File: src/rtl/updn_sweep_ctrl.sv
// Sequencer for an external up/down counter: seeks a start limit, then sweeps
// between latched LO/HI limits once, forever (ping-pong), or for NPASS passes.
module updn_sweep_ctrl #(
    parameter int WIDTH = 4
) (
    input  logic             CLK,
    input  logic             RESETN,
    input  logic             START,
    input  logic             STOP,
    input  logic [1:0]       MODE,
    input  logic [WIDTH-1:0] LO,
    input  logic [WIDTH-1:0] HI,
    input  logic [3:0]       NPASS,
    input  logic [WIDTH-1:0] Q,
    output logic             CNT_EN,
    output logic             UD,
    output logic             BUSY,
    output logic             DONE,
    output logic             ERR,
    output logic [3:0]       PASS
);

    typedef enum logic [1:0] {S_IDLE, S_SEEK, S_UP, S_DOWN} state_t;

    localparam logic [1:0] M_UP_ONCE = 2'b00;
    localparam logic [1:0] M_DN_ONCE = 2'b01;
    localparam logic [1:0] M_NPASS   = 2'b11;

    state_t           state_q, state_d;
    logic [1:0]       mode_q, mode_d;
    logic [WIDTH-1:0] lo_q, lo_d;
    logic [WIDTH-1:0] hi_q, hi_d;
    logic [WIDTH-1:0] tgt_q, tgt_d;
    logic [3:0]       npass_q, npass_d;
    logic [3:0]       pass_q, pass_d;
    logic             done_q, done_d;
    logic             err_q, err_d;

    logic [3:0] pass_inc;
    logic       last_pass;

    // NOTE: sequential state uses non-blocking assignments so every register
    // samples the pre-edge values; combinational blocks below use blocking.
    always_ff @(posedge CLK or negedge RESETN) begin
        if (!RESETN) begin
            state_q <= S_IDLE;
            mode_q  <= '0;
            lo_q    <= '0;
            hi_q    <= '0;
            tgt_q   <= '0;
            npass_q <= '0;
            pass_q  <= '0;
            done_q  <= 1'b0;
            err_q   <= 1'b0;
        end else begin
            state_q <= state_d;
            mode_q  <= mode_d;
            lo_q    <= lo_d;
            hi_q    <= hi_d;
            tgt_q   <= tgt_d;
            npass_q <= npass_d;
            pass_q  <= pass_d;
            done_q  <= done_d;
            err_q   <= err_d;
        end
    end

    assign pass_inc  = (pass_q == 4'hF) ? 4'hF : pass_q + 4'd1;
    assign last_pass = ({1'b0, pass_q} + 5'd1) == {1'b0, npass_q};

    // NOTE: every variable gets a default before the case so no path can
    // leave one unassigned and infer a latch.
    always_comb begin
        state_d = state_q;
        mode_d  = mode_q;
        lo_d    = lo_q;
        hi_d    = hi_q;
        tgt_d   = tgt_q;
        npass_d = npass_q;
        pass_d  = pass_q;
        done_d  = 1'b0;
        err_d   = 1'b0;
        unique case (state_q)
            S_IDLE: begin
                if (START) begin
                    if (LO >= HI || (MODE == M_NPASS && NPASS == 4'd0)) begin
                        err_d = 1'b1;
                    end else begin
                        mode_d  = MODE;
                        lo_d    = LO;
                        hi_d    = HI;
                        npass_d = NPASS;
                        pass_d  = 4'd0;
                        tgt_d   = (MODE == M_DN_ONCE) ? HI : LO;
                        state_d = S_SEEK;
                    end
                end
            end
            S_SEEK: begin
                if (STOP) begin
                    state_d = S_IDLE;
                    done_d  = 1'b1;
                end else if (Q == tgt_q) begin
                    state_d = (mode_q == M_DN_ONCE) ? S_DOWN : S_UP;
                end
            end
            S_UP: begin
                if (STOP) begin
                    state_d = S_IDLE;
                    done_d  = 1'b1;
                end else if (Q == hi_q) begin
                    pass_d = pass_inc;
                    if (mode_q == M_UP_ONCE || (mode_q == M_NPASS && last_pass)) begin
                        state_d = S_IDLE;
                        done_d  = 1'b1;
                    end else begin
                        state_d = S_DOWN;
                    end
                end
            end
            S_DOWN: begin
                if (STOP) begin
                    state_d = S_IDLE;
                    done_d  = 1'b1;
                end else if (Q == lo_q) begin
                    pass_d = pass_inc;
                    if (mode_q == M_DN_ONCE || (mode_q == M_NPASS && last_pass)) begin
                        state_d = S_IDLE;
                        done_d  = 1'b1;
                    end else begin
                        state_d = S_UP;
                    end
                end
            end
            default: ;
        endcase
    end

    // STOP gates the enable in the same cycle so the counter cannot step past an abort.
    always_comb begin
        CNT_EN = 1'b0;
        UD     = 1'b0;
        unique case (state_q)
            S_SEEK: begin
                CNT_EN = (Q != tgt_q) && !STOP;
                UD     = (Q < tgt_q);
            end
            S_UP: begin
                CNT_EN = (Q != hi_q) && !STOP;
                UD     = 1'b1;
            end
            S_DOWN: begin
                CNT_EN = (Q != lo_q) && !STOP;
                UD     = 1'b0;
            end
            default: ;
        endcase
    end

    assign BUSY = (state_q != S_IDLE);
    assign DONE = done_q;
    assign ERR  = err_q;
    assign PASS = pass_q;

endmodule
File: config.mk
export PLATFORM = asap7
export DESIGN_NAME = updn_sweep_ctrl
export DESIGN_NICKNAME = d
export VERILOG_FILES = /design/src/rtl/updn_sweep_ctrl.sv
export SDC_FILE = /design/constraint.sdc
export NUM_CORES = 1
export LEC_CHECK = 0
export ABC_AREA = 0
export BUFFER_PORTS_ARGS = -buffer_cell BUFx2_ASAP7_75t_R
export CAP_MARGIN = 20
export CORE_ASPECT_RATIO = 0.8
export CORE_MARGIN = 2.5
export CORE_UTILIZATION = 25
export CORNER = BC
export DETAILED_ROUTE_END_ITERATION = 10
export GPL_ROUTABILITY_DRIVEN = 0
export PLACE_DENSITY = 0.53
export SETUP_SLACK_MARGIN = 15.0
export SLEW_MARGIN = 20
export SYNTH_ARGS = -nofsm -noshare
export SYNTH_HDL_FRONTEND = slang
export SYNTH_SLANG_ARGS = --single-unit
export TNS_END_PERCENT = 1
File: constraint.sdc
# times in ps, capacitances in fF
create_clock -name CLK -period 445 [get_ports CLK]
set_clock_uncertainty 20 [all_clocks]
set_input_delay 89 -clock CLK [delete_from_list [all_inputs] [get_ports CLK]]
set_output_delay 89 -clock CLK [all_outputs]
set_load 2 [all_outputs]
File: asap7_excerpts/config.mk
# Excerpt of asap7/config.mk
# A value set with ?= is a default, which the design's own settings replace.
export DONT_USE_CELLS          = *x1p*_ASAP7* *xp*_ASAP7*
export DONT_USE_CELLS          += SDF* ICG*
export IO_PLACER_H             ?= M4
export IO_PLACER_V             ?= M5
export PLACE_DENSITY ?= 0.60
export MIN_ROUTING_LAYER       ?= M2
export MIN_CLK_ROUTING_LAYER   ?= M4
export MAX_ROUTING_LAYER       ?= M7
File: asap7_excerpts/tech.lef
# Excerpt of asap7/lef/asap7_tech_1x_201209.lef
LAYER M1
  TYPE ROUTING ;
  DIRECTION VERTICAL ;
  PITCH 0.036 ;
  WIDTH 0.018 ;
END M1
LAYER M2
  TYPE ROUTING ;
  DIRECTION HORIZONTAL ;
  WIDTH 0.018 ;
  PITCH 0.045 0.036 ;
END M2
LAYER M3
  TYPE ROUTING ;
  DIRECTION VERTICAL ;
  PITCH 0.036 ;
  WIDTH 0.018 ;
END M3
LAYER M4
  TYPE ROUTING ;
  DIRECTION HORIZONTAL ;
  PITCH 0.048 ;
  WIDTH 0.024 ;
END M4
LAYER M5
  TYPE ROUTING ;
  DIRECTION VERTICAL ;
  PITCH 0.048 ;
  WIDTH 0.024 ;
END M5
LAYER M6
  TYPE ROUTING ;
  DIRECTION HORIZONTAL ;
  PITCH 0.064 ;
  WIDTH 0.032 ;
END M6
LAYER M7
  TYPE ROUTING ;
  DIRECTION VERTICAL ;
  PITCH 0.064 ;
  WIDTH 0.032 ;
  TYPE ROUTING ;
  DIRECTION VERTICAL ;
END M7
# Excerpt of asap7/lef/asap7sc7p5t_28_R_1x_220121a.lef
SITE asap7sc7p5t
  CLASS CORE ;
  SIZE 0.054 BY 0.270 ;
END asap7sc7p5t
File: asap7_excerpts/setRC.tcl
# Excerpt of asap7/setRC.tcl
# Resistance in kohm and capacitance in fF, per um of wire. Final timing uses extracted values instead.
set_layer_rc -layer M2 -resistance 4.62311E-02 -capacitance 1.84542E-01
set_layer_rc -layer M3 -resistance 3.63251E-02 -capacitance 1.53955E-01
set_layer_rc -layer M4 -resistance 2.03083E-02 -capacitance 1.89434E-01
set_layer_rc -layer M5 -resistance 1.93005E-02 -capacitance 1.71593E-01
set_layer_rc -layer M6 -resistance 1.18619E-02 -capacitance 1.76146E-01
set_layer_rc -layer M7 -resistance 1.25311E-02 -capacitance 1.47030E-01
set_wire_rc -signal -resistance 3.23151E-02 -capacitance 1.73323E-01
set_wire_rc -clock -resistance 5.13971E-02 -capacitance 1.44549E-01
File: asap7_excerpts/cells.lib
/* An excerpt, not the whole library; the values are those that the flow read. Cells: for some kinds
   of gate, the type with the most instances after synthesis. It also covers part of the worst setup
   path after synthesis. Delay tables are given for some arcs of that path, cut to the rows and
   columns near its slews and loads. Of an arc's conditions, only those that set its delay on the
   path are kept. Further tables are examples, with their first few index points only. All files
   have the units and conditions of the first. Everything else is left out. */
/* asap7/lib/NLDM/asap7sc7p5t_AO_RVT_FF_nldm_211120.lib.gz */
library (asap7sc7p5t_AO_RVT_FF_nldm_211120) {
  delay_model : table_lookup;
  capacitive_load_unit (1,ff);
  leakage_power_unit : "1pW";
  time_unit : "1ps";
  voltage_unit : "1V";
  nom_temperature : 0;
  nom_voltage : 0.77;
  operating_conditions (PVT_0P77V_0C) {
    process : 1;
    temperature : 0;
    voltage : 0.77;
  }
  lu_table_template (delay_template_7x7_x1) {
    variable_1 : input_net_transition;
    variable_2 : total_output_net_capacitance;
  }
  cell (AO21x1_ASAP7_75t_R) {
    area : 0.08748;
    leakage_power () {
      value : 82.0151;
    }
    pin (Y) {
      direction : output;
      function : "(A1 * A2) + (B)";
      timing () {
        related_pin : "A2";
        timing_sense : positive_unate;
        timing_type : combinational;
        cell_rise (delay_template_7x7_x1) {
          index_1 ("10, 20");
          index_2 ("0.72, 1.44");
          values ( \
            "13.773, 16.0403", \
            "15.9433, 18.2661" \
          );
        }
      }
    }
    pin (A1) {
      direction : input;
      capacitance : 0.620008;
    }
    pin (A2) {
      direction : input;
      capacitance : 0.634173;
    }
    pin (B) {
      direction : input;
      capacitance : 0.634463;
    }
  }
  cell (AOI21x1_ASAP7_75t_R) {
    area : 0.11664;
    pin (Y) {
      direction : output;
      function : "(!A1 * !B) + (!A2 * !B)";
      timing () {
        related_pin : "A2";
        timing_sense : negative_unate;
        timing_type : combinational;
        cell_fall (delay_template_7x7_x1) {
          index_1 ("5, 10, 20, 40");
          index_2 ("1.44, 2.88, 5.76");
          values ( \
            "7.53782, 10.4532, 16.2292", \
            "8.51255, 11.4528, 17.2284", \
            "10.0469, 13.3079, 19.2672", \
            "12.2812, 16.0728, 22.8223" \
          );
        }
      }
    }
    pin (A1) {
      direction : input;
      capacitance : 1.23979;
    }
    pin (A2) {
      direction : input;
      capacitance : 1.08977;
    }
    pin (B) {
      direction : input;
      capacitance : 1.24162;
    }
  }
}
/* asap7/lib/NLDM/asap7sc7p5t_INVBUF_RVT_FF_nldm_220122.lib.gz */
library (asap7sc7p5t_INVBUF_RVT_FF_nldm_211120) {
  cell (INVx1_ASAP7_75t_R) {
    area : 0.04374;
    leakage_power () {
      value : 32.6162;
    }
    pin (Y) {
      direction : output;
      function : "!A";
    }
    pin (A) {
      direction : input;
      capacitance : 0.683716;
    }
  }
}
/* asap7/lib/NLDM/asap7sc7p5t_OA_RVT_FF_nldm_211120.lib.gz */
library (asap7sc7p5t_OA_RVT_FF_nldm_211120) {
  cell (OA21x2_ASAP7_75t_R) {
    area : 0.10206;
    leakage_power () {
      value : 118.393;
    }
    pin (Y) {
      direction : output;
      function : "(A1 * B) + (A2 * B)";
    }
    pin (A1) {
      direction : input;
      capacitance : 0.618357;
    }
    pin (A2) {
      direction : input;
      capacitance : 0.64849;
    }
    pin (B) {
      direction : input;
      capacitance : 0.636321;
    }
  }
}
/* asap7/lib/NLDM/asap7sc7p5t_SIMPLE_RVT_FF_nldm_211120.lib.gz */
library (asap7sc7p5t_SIMPLE_RVT_FF_nldm_250407) {
  lu_table_template (delay_template_7x7) {
    variable_1 : input_net_transition;
    variable_2 : total_output_net_capacitance;
  }
  cell (AND3x1_ASAP7_75t_R) {
    area : 0.08748;
    cell_leakage_power : 64.4823;
    leakage_power () {
      value : 64.4823;
    }
    pin (Y) {
      direction : output;
      function : "(A * B * C)";
    }
    pin (A) {
      direction : input;
      capacitance : 0.653322;
    }
    pin (B) {
      direction : input;
      capacitance : 0.612447;
    }
    pin (C) {
      direction : input;
      capacitance : 0.645417;
    }
  }
  cell (NAND2x1_ASAP7_75t_R) {
    area : 0.08748;
    pin (Y) {
      direction : output;
      function : "(!A) + (!B)";
      timing () {
        related_pin : "A";
        timing_sense : negative_unate;
        timing_type : combinational;
        cell_rise (delay_template_7x7) {
          index_1 ("10, 20, 40, 80");
          index_2 ("0.72, 1.44");
          values ( \
            "9.39398, 11.4082", \
            "12.2943, 14.6909", \
            "16.4925, 19.5726", \
            "22.6271, 26.6672" \
          );
        }
      }
    }
    pin (A) {
      direction : input;
      capacitance : 1.07898;
    }
    pin (B) {
      direction : input;
      capacitance : 1.08055;
    }
  }
  cell (OR4x1_ASAP7_75t_R) {
    area : 0.10206;
    pin (Y) {
      direction : output;
      function : "(A) + (B) + (C) + (D)";
      timing () {
        related_pin : "D";
        timing_sense : positive_unate;
        timing_type : combinational;
        cell_fall (delay_template_7x7) {
          index_1 ("5, 10");
          index_2 ("1.44, 2.88, 5.76");
          values ( \
            "28.3551, 33.0621, 40.9857", \
            "29.148, 33.85, 41.7729" \
          );
        }
      }
    }
    pin (A) {
      direction : input;
      capacitance : 0.65693;
    }
    pin (B) {
      direction : input;
      capacitance : 0.613645;
    }
    pin (C) {
      direction : input;
      capacitance : 0.612334;
    }
    pin (D) {
      direction : input;
      capacitance : 0.630443;
    }
  }
  cell (XNOR2x2_ASAP7_75t_R) {
    area : 0.16038;
    pin (Y) {
      direction : output;
      function : "(A * B) + (!A * !B)";
      timing () {
        related_pin : "B";
        timing_sense : negative_unate;
        timing_type : combinational;
        when : "!A";
        cell_fall (delay_template_7x7) {
          index_1 ("5, 10");
          index_2 ("1.44, 2.88");
          values ( \
            "24.56, 27.1547", \
            "25.7601, 28.3497" \
          );
        }
      }
    }
    pin (A) {
      direction : input;
      capacitance : 1.08224;
    }
    pin (B) {
      direction : input;
      capacitance : 1.01434;
    }
  }
}
/* asap7/lib/NLDM/asap7sc7p5t_SEQ_RVT_FF_nldm_220123.lib */
library (asap7sc7p5t_SEQ_RVT_FF_nldm_220123) {
  power_lut_template (passive_power_template_7x1) {
    variable_1 : input_transition_time;
  }
  cell (DFFASRHQNx1_ASAP7_75t_R) {
    area : 0.37908;
    leakage_power () {
      value : 190.671;
    }
    pin (QN) {
      direction : output;
      function : "IQN";
    }
    pin (CLK) {
      direction : input;
      capacitance : 0.503152;
      internal_power () {
        when : "(!D * !RESETN * !SETN * !QN)";
        rise_power (passive_power_template_7x1) {
          index_1 ("5, 10");
          values ( \
            "0.3345, 0.32966" \
          );
        }
      }
    }
    pin (D) {
      direction : input;
      capacitance : 0.623429;
    }
    pin (RESETN) {
      direction : input;
      capacitance : 0.802909;
    }
    pin (SETN) {
      direction : input;
      capacitance : 1.16446;
    }
    ff (IQN,IQNN) {
      clear : "!SETN";
      clocked_on : "CLK";
      next_state : "!D";
      preset : "!RESETN";
    }
  }
}
# Cells and area after synthesis, for the excerpt's cell types
synth_cell_usage:
  columns: ["cell_type", "n", "total_area_um2"]
  rows:
  - ["INVx1", 32, 1.400]
  - ["DFFASRHQNx1", 26, 9.856]
  - ["AO21x1", 23, 2.012]
  - ["AND3x1", 22, 1.925]
  - ["OA21x2", 10, 1.021]
  - ["XNOR2x2", 9, 1.443]
  - ["NAND2x1", 8, 0.700]
  - ["AOI21x1", 7, 0.816]
  - ["OR4x1", 4, 0.408]
  - ["types not in the excerpt (26)", 62, 7.173]
  - ["all cells", 203, 26.754]

# Worst setup path after synthesis, arc by arc
# Ideal clock, no wire load.
synth_path_start:
  kind: "input-to-output"
  port_arrival_ps: 89.0
synth_arcs:
  columns: ["cell_type", "pins", "edges", "input_transition_ps", "output_load_fF", "arc_delay_ps", "out_arrival_ps"]
  rows:
  - ["XNOR2x2", "B to Y", "rise to fall", 0.0, 0.63, 21.9, 110.9]
  - ["OR4x1", "D to Y", "fall to fall", 6.7, 2.87, 33.3, 144.2]
  - ["NAND2x1", "A to Y", "fall to rise", 20.7, 1.08, 13.7, 157.9]
  - ["AO21x1", "A2 to Y", "rise to rise", 14.8, 1.09, 16.0, 173.8]
  - ["AOI21x1", "A2 to Y", "rise to fall", 10.0, 2.00, 9.7, 183.5]
synth_capture:
  arrival_ps: 183.5
  required_ps: 336.0
  path_slack_ps: 152.5

==> results by group <==
Outcome
  • Result of the run: complete, no violations

Routing
  • Detail-routed via count per cell: 6.12
  • Detailed-routing iteration count for the pre-antenna-repair pass: 3
  • Violation count after the first detailed-routing iteration: 57
  • Total vias in the final route: 1957
  • WL/cell: 1.89 microns
  • Count of antenna-violating nets left after detailed routing: 0
  • Post-detailed-route DRC marker count: 0
  • Final Routed Wirelength: 606 microns

Global routing
  • Global-route wire length before repair: 946 microns
  • Largest net degree at the start of global routing: 27
  • Total gr overflow: 0
  • Global routing usage summed across all routing layers: 3.07%
  • Vias in the first global route: 1784

Yosys
  • Number of synthesized register bits: 26
  • Total of warnings raised by yosys: 1
  • Post-synth ARST share: 100%
  • Synthesized area: 26.8 sq um
  • Sequential-to-total area share from yosys stat: 36.8%
  • Prevailing post-synth register cell: DFFASRHQNx1_ASAP7_75t_R
  • Syn Inst Count: 203
  • Post-Syn Area per Cell: 0.132 sq um
  • Number of unique standard cell types used by synthesis: 35

STA
  • Max_slew headroom: 62.6%
  • Worst hold slack: 21.8 ps
  • Setup TNS: 0 ps
  • Max Transition Viols Final: 0
  • Min Clock Period, post-route: 331 ps
  • Unrepaired setup endpoints after global routing: false
  • Highest clock rate: 3030 MHz
  • Measured slew at the worst slew-check pin: 120 ps
  • Number of failing hold endpoints at the final stage: 0
  • Final period util: 74.3%
  • Count of endpoints failing setup in the final report: 0

Critical path
  • Depth of the worst register-to-register path: 5
  • Slowest stage delay, CP: 72 ps
  • Number of logic stages on the critical path including buffering: 6
  • Worst Path Buf+Inv: 2
  • Critical Path Sink Type: output port
  • Data required time of the critical path: 336 ps
  • Kind of critical path: reg -> out
  • Data arrival at the endpoint of the critical path: 222 ps
  • CP max FO: 11
  • Largest delay contributor family on the critical path: flip-flops
  • Startpoint Class: flop
  • Critical-path cell with the highest stage delay: DFFASRHQNx1_ASAP7_75t_R
  • Critical path, cell by cell: INVx1, AND2x2, NAND2x1, AO21x1, AOI21x1, BUFx2

Power
  • Largest vdd supply drop: 2630 uV
  • Switching component of the power: 216 uW
  • Clock network fraction of total power: 8.4%
  • Static leakage: 0.0156 uW
  • Net switching fraction of the power: 40.2%
  • Cell internal pwr: 322 uW
  • Power share of the sequential group: 35.0%
  • Cell Pwr Density: 17100 mW/mm^2
  • Comb pwr share: 56.6%

Layout
  • Most common cell after layout, fill and taps aside: INVx1_ASAP7_75t_R
  • Number of antenna repair diodes: 0
  • Proportion of layout cells with a drive suffix above 1: 31.5%
  • Number of nets in the layout: 277
  • Syn-to-layout area delta: 17.7%
  • Design Area, Final: 31.5 sq um
  • Highest-count cells in the layout ignoring fill and taps: INVx1_ASAP7_75t_R, BUFx2_ASAP7_75t_R, DFFASRHQNx1_ASAP7_75t_R, TIEHIx1_ASAP7_75t_R, AO21x1_ASAP7_75t_R

Floorplanning
  • Initial Utilization: 26.1%
  • Top-level I/O count: 31
  • Vertical extent of the die: 14.3 microns
  • Row count: 33
  • Width of the chip: 16.6 microns
  • Placeable core region: 102 sq um
  • Die area: 236 sq um

Clock network
  • Clock transition at the registers of the reported paths: 21 ps
  • CTS resizes: 0
  • Num CTS Buffers: 3
  • Worst-skew pair later-pin latency: 41 ps
  • TritonCTS clock tree: built
  • Number of hold-repair buffers added at the cts stage: 0
  • Post-CTS Repair Setup Buffers: 0
  • Deepest clock path buffer count: 2
  • Root Buffer: BUFx4_ASAP7_75t_R
  • CTS H-tree lvls: 1
  • Num Clock Sinks: 26

Placed design
  • DPL Wire Length: 501 microns
  • PortBufs: 30
  • Placed standard-cell area: 31.1 sq um

Min path
  • Worst min-delay path class: reg -> reg
  • Min-Delay Path Depth: 1

Run
  • Max-cap violations: 0
==> power groups by stage <==
stage                     logic [uW]  clock network, uW  registers, uW
after floorplan                  285                  0            175
after global placement           307                  0            192
after detailed placement         307                  0            192
after CTS                        308               46.7            189
after global routing             321               49.1            192
final                            305               45.5            189
==> registers in the layout, indices dropped and copies added, names as in the netlist <==
register / cells
PASS: 4
hi_q: 4
lo_q: 4
npass_q: 4
tgt_q: 4
mode_q: 2
state_q: 2
DONE: 1
ERR: 1
==> per-layer routing <==
metal  vias to the layer above  wire length, microns  global-route usage [%]
M7                           -                     0                       0
M6                           0                     0                       0
M5                           0                    24                    1.11
M4                          14                    73                    1.66
M3                          98                   230                    4.67
M2                        1073                   278                    7.72
M1                         772                     -                       -
==> cell families (layout without fill, tap and decap cells) <==
| group | Yosys count | in the layout | share of synthesized area [%] |
|---|---|---|---|
| simple gates | 63 | 63 | 21.7 |
| fa+ha+maj | 2 | 2 | 0.981 |
| other cells | 1 | 26 | 0.163 |
| flops | 26 | 26 | 36.8 |
| compound gates | 56 | 56 | 23.2 |
| xor+xnor | 14 | 14 | 8.39 |
| buf+inv | 41 | 67 | 8.72 |
==> worst reg2reg max path, stage by stage (launching register included) <==
cell and delay, ps:
DFFASRHQNx1_ASAP7_75t_R 72, NAND2x1_ASAP7_75t_R 32, AO21x1_ASAP7_75t_R 54, BUFx3_ASAP7_75t_R 33, AND5x1_ASAP7_75t_R 35, OR3x2_ASAP7_75t_R 13
==> area by class of cell <==
type | count | area, sq um
fill | 521 | 71.0
multi-input combinational | 135 | 14.5
sequential | 26 | 9.86
timing repair buffer | 31 | 2.27
tap | 66 | 1.92
inverter | 32 | 1.40
tie | 26 | 1.14
clock buffer | 3 | 0.306
clock inverter | 1 | 0.0729
==> synthesized netlist by cell type, types with 2 or more instances <==
master,n,area share (%)
OA211x2_ASAP7_75t_R,5,2.2
NOR2x1_ASAP7_75t_R,9,2.9
AND2x2_ASAP7_75t_R,6,2.0
AO31x2_ASAP7_75t_R,2,1.7
OR4x1_ASAP7_75t_R,4,1.5
OR3x1_ASAP7_75t_R,4,1.3
XOR2x2_ASAP7_75t_R,5,3.0
AND3x1_ASAP7_75t_R,22,7.2
AOI22x1_ASAP7_75t_R,2,1.1
AND4x1_ASAP7_75t_R,3,1.1
OA21x2_ASAP7_75t_R,10,3.8
NAND2x1_ASAP7_75t_R,8,2.6
MAJx2_ASAP7_75t_R,2,0.98
DFFASRHQNx1_ASAP7_75t_R,26,37
INVx1_ASAP7_75t_R,32,5.2
BUFx2_ASAP7_75t_R,4,1.1
OR5x1_ASAP7_75t_R,3,1.3
BUFx6f_ASAP7_75t_R,3,1.6
XNOR2x2_ASAP7_75t_R,9,5.4
AO21x1_ASAP7_75t_R,23,7.5
AOI21x1_ASAP7_75t_R,7,3.1
==> worst paths after layout <==
kind	slack, ps	to	start
max in group asynchronous	347	tgt_q[3]	RESETN
min in group asynchronous	35	ERR	RESETN
worst max register to register	175	state_q[0]	state_q[1]
worst min-delay path	22	lo_q[2]	lo_q[2]
worst max-delay path	114	CNT_EN	state_q[1]
worst min register to register	22	lo_q[2]	lo_q[2]
==> metrics by stage <==
stage / worst slack [ps] / power, uW / utilization, % / std cells
after global placement: 115 / 499 / 30.4 / 316
final: 114 / 539 / 30.7 / 320
after floorplan: 152 / 459 / - / 228
after detailed placement: 115 / 499 / 30.4 / 316
after CTS: 114 / 544 / 30.7 / 320
after global routing: 106 / 563 / 30.7 / 320
(Power assumes the default switching activity.)
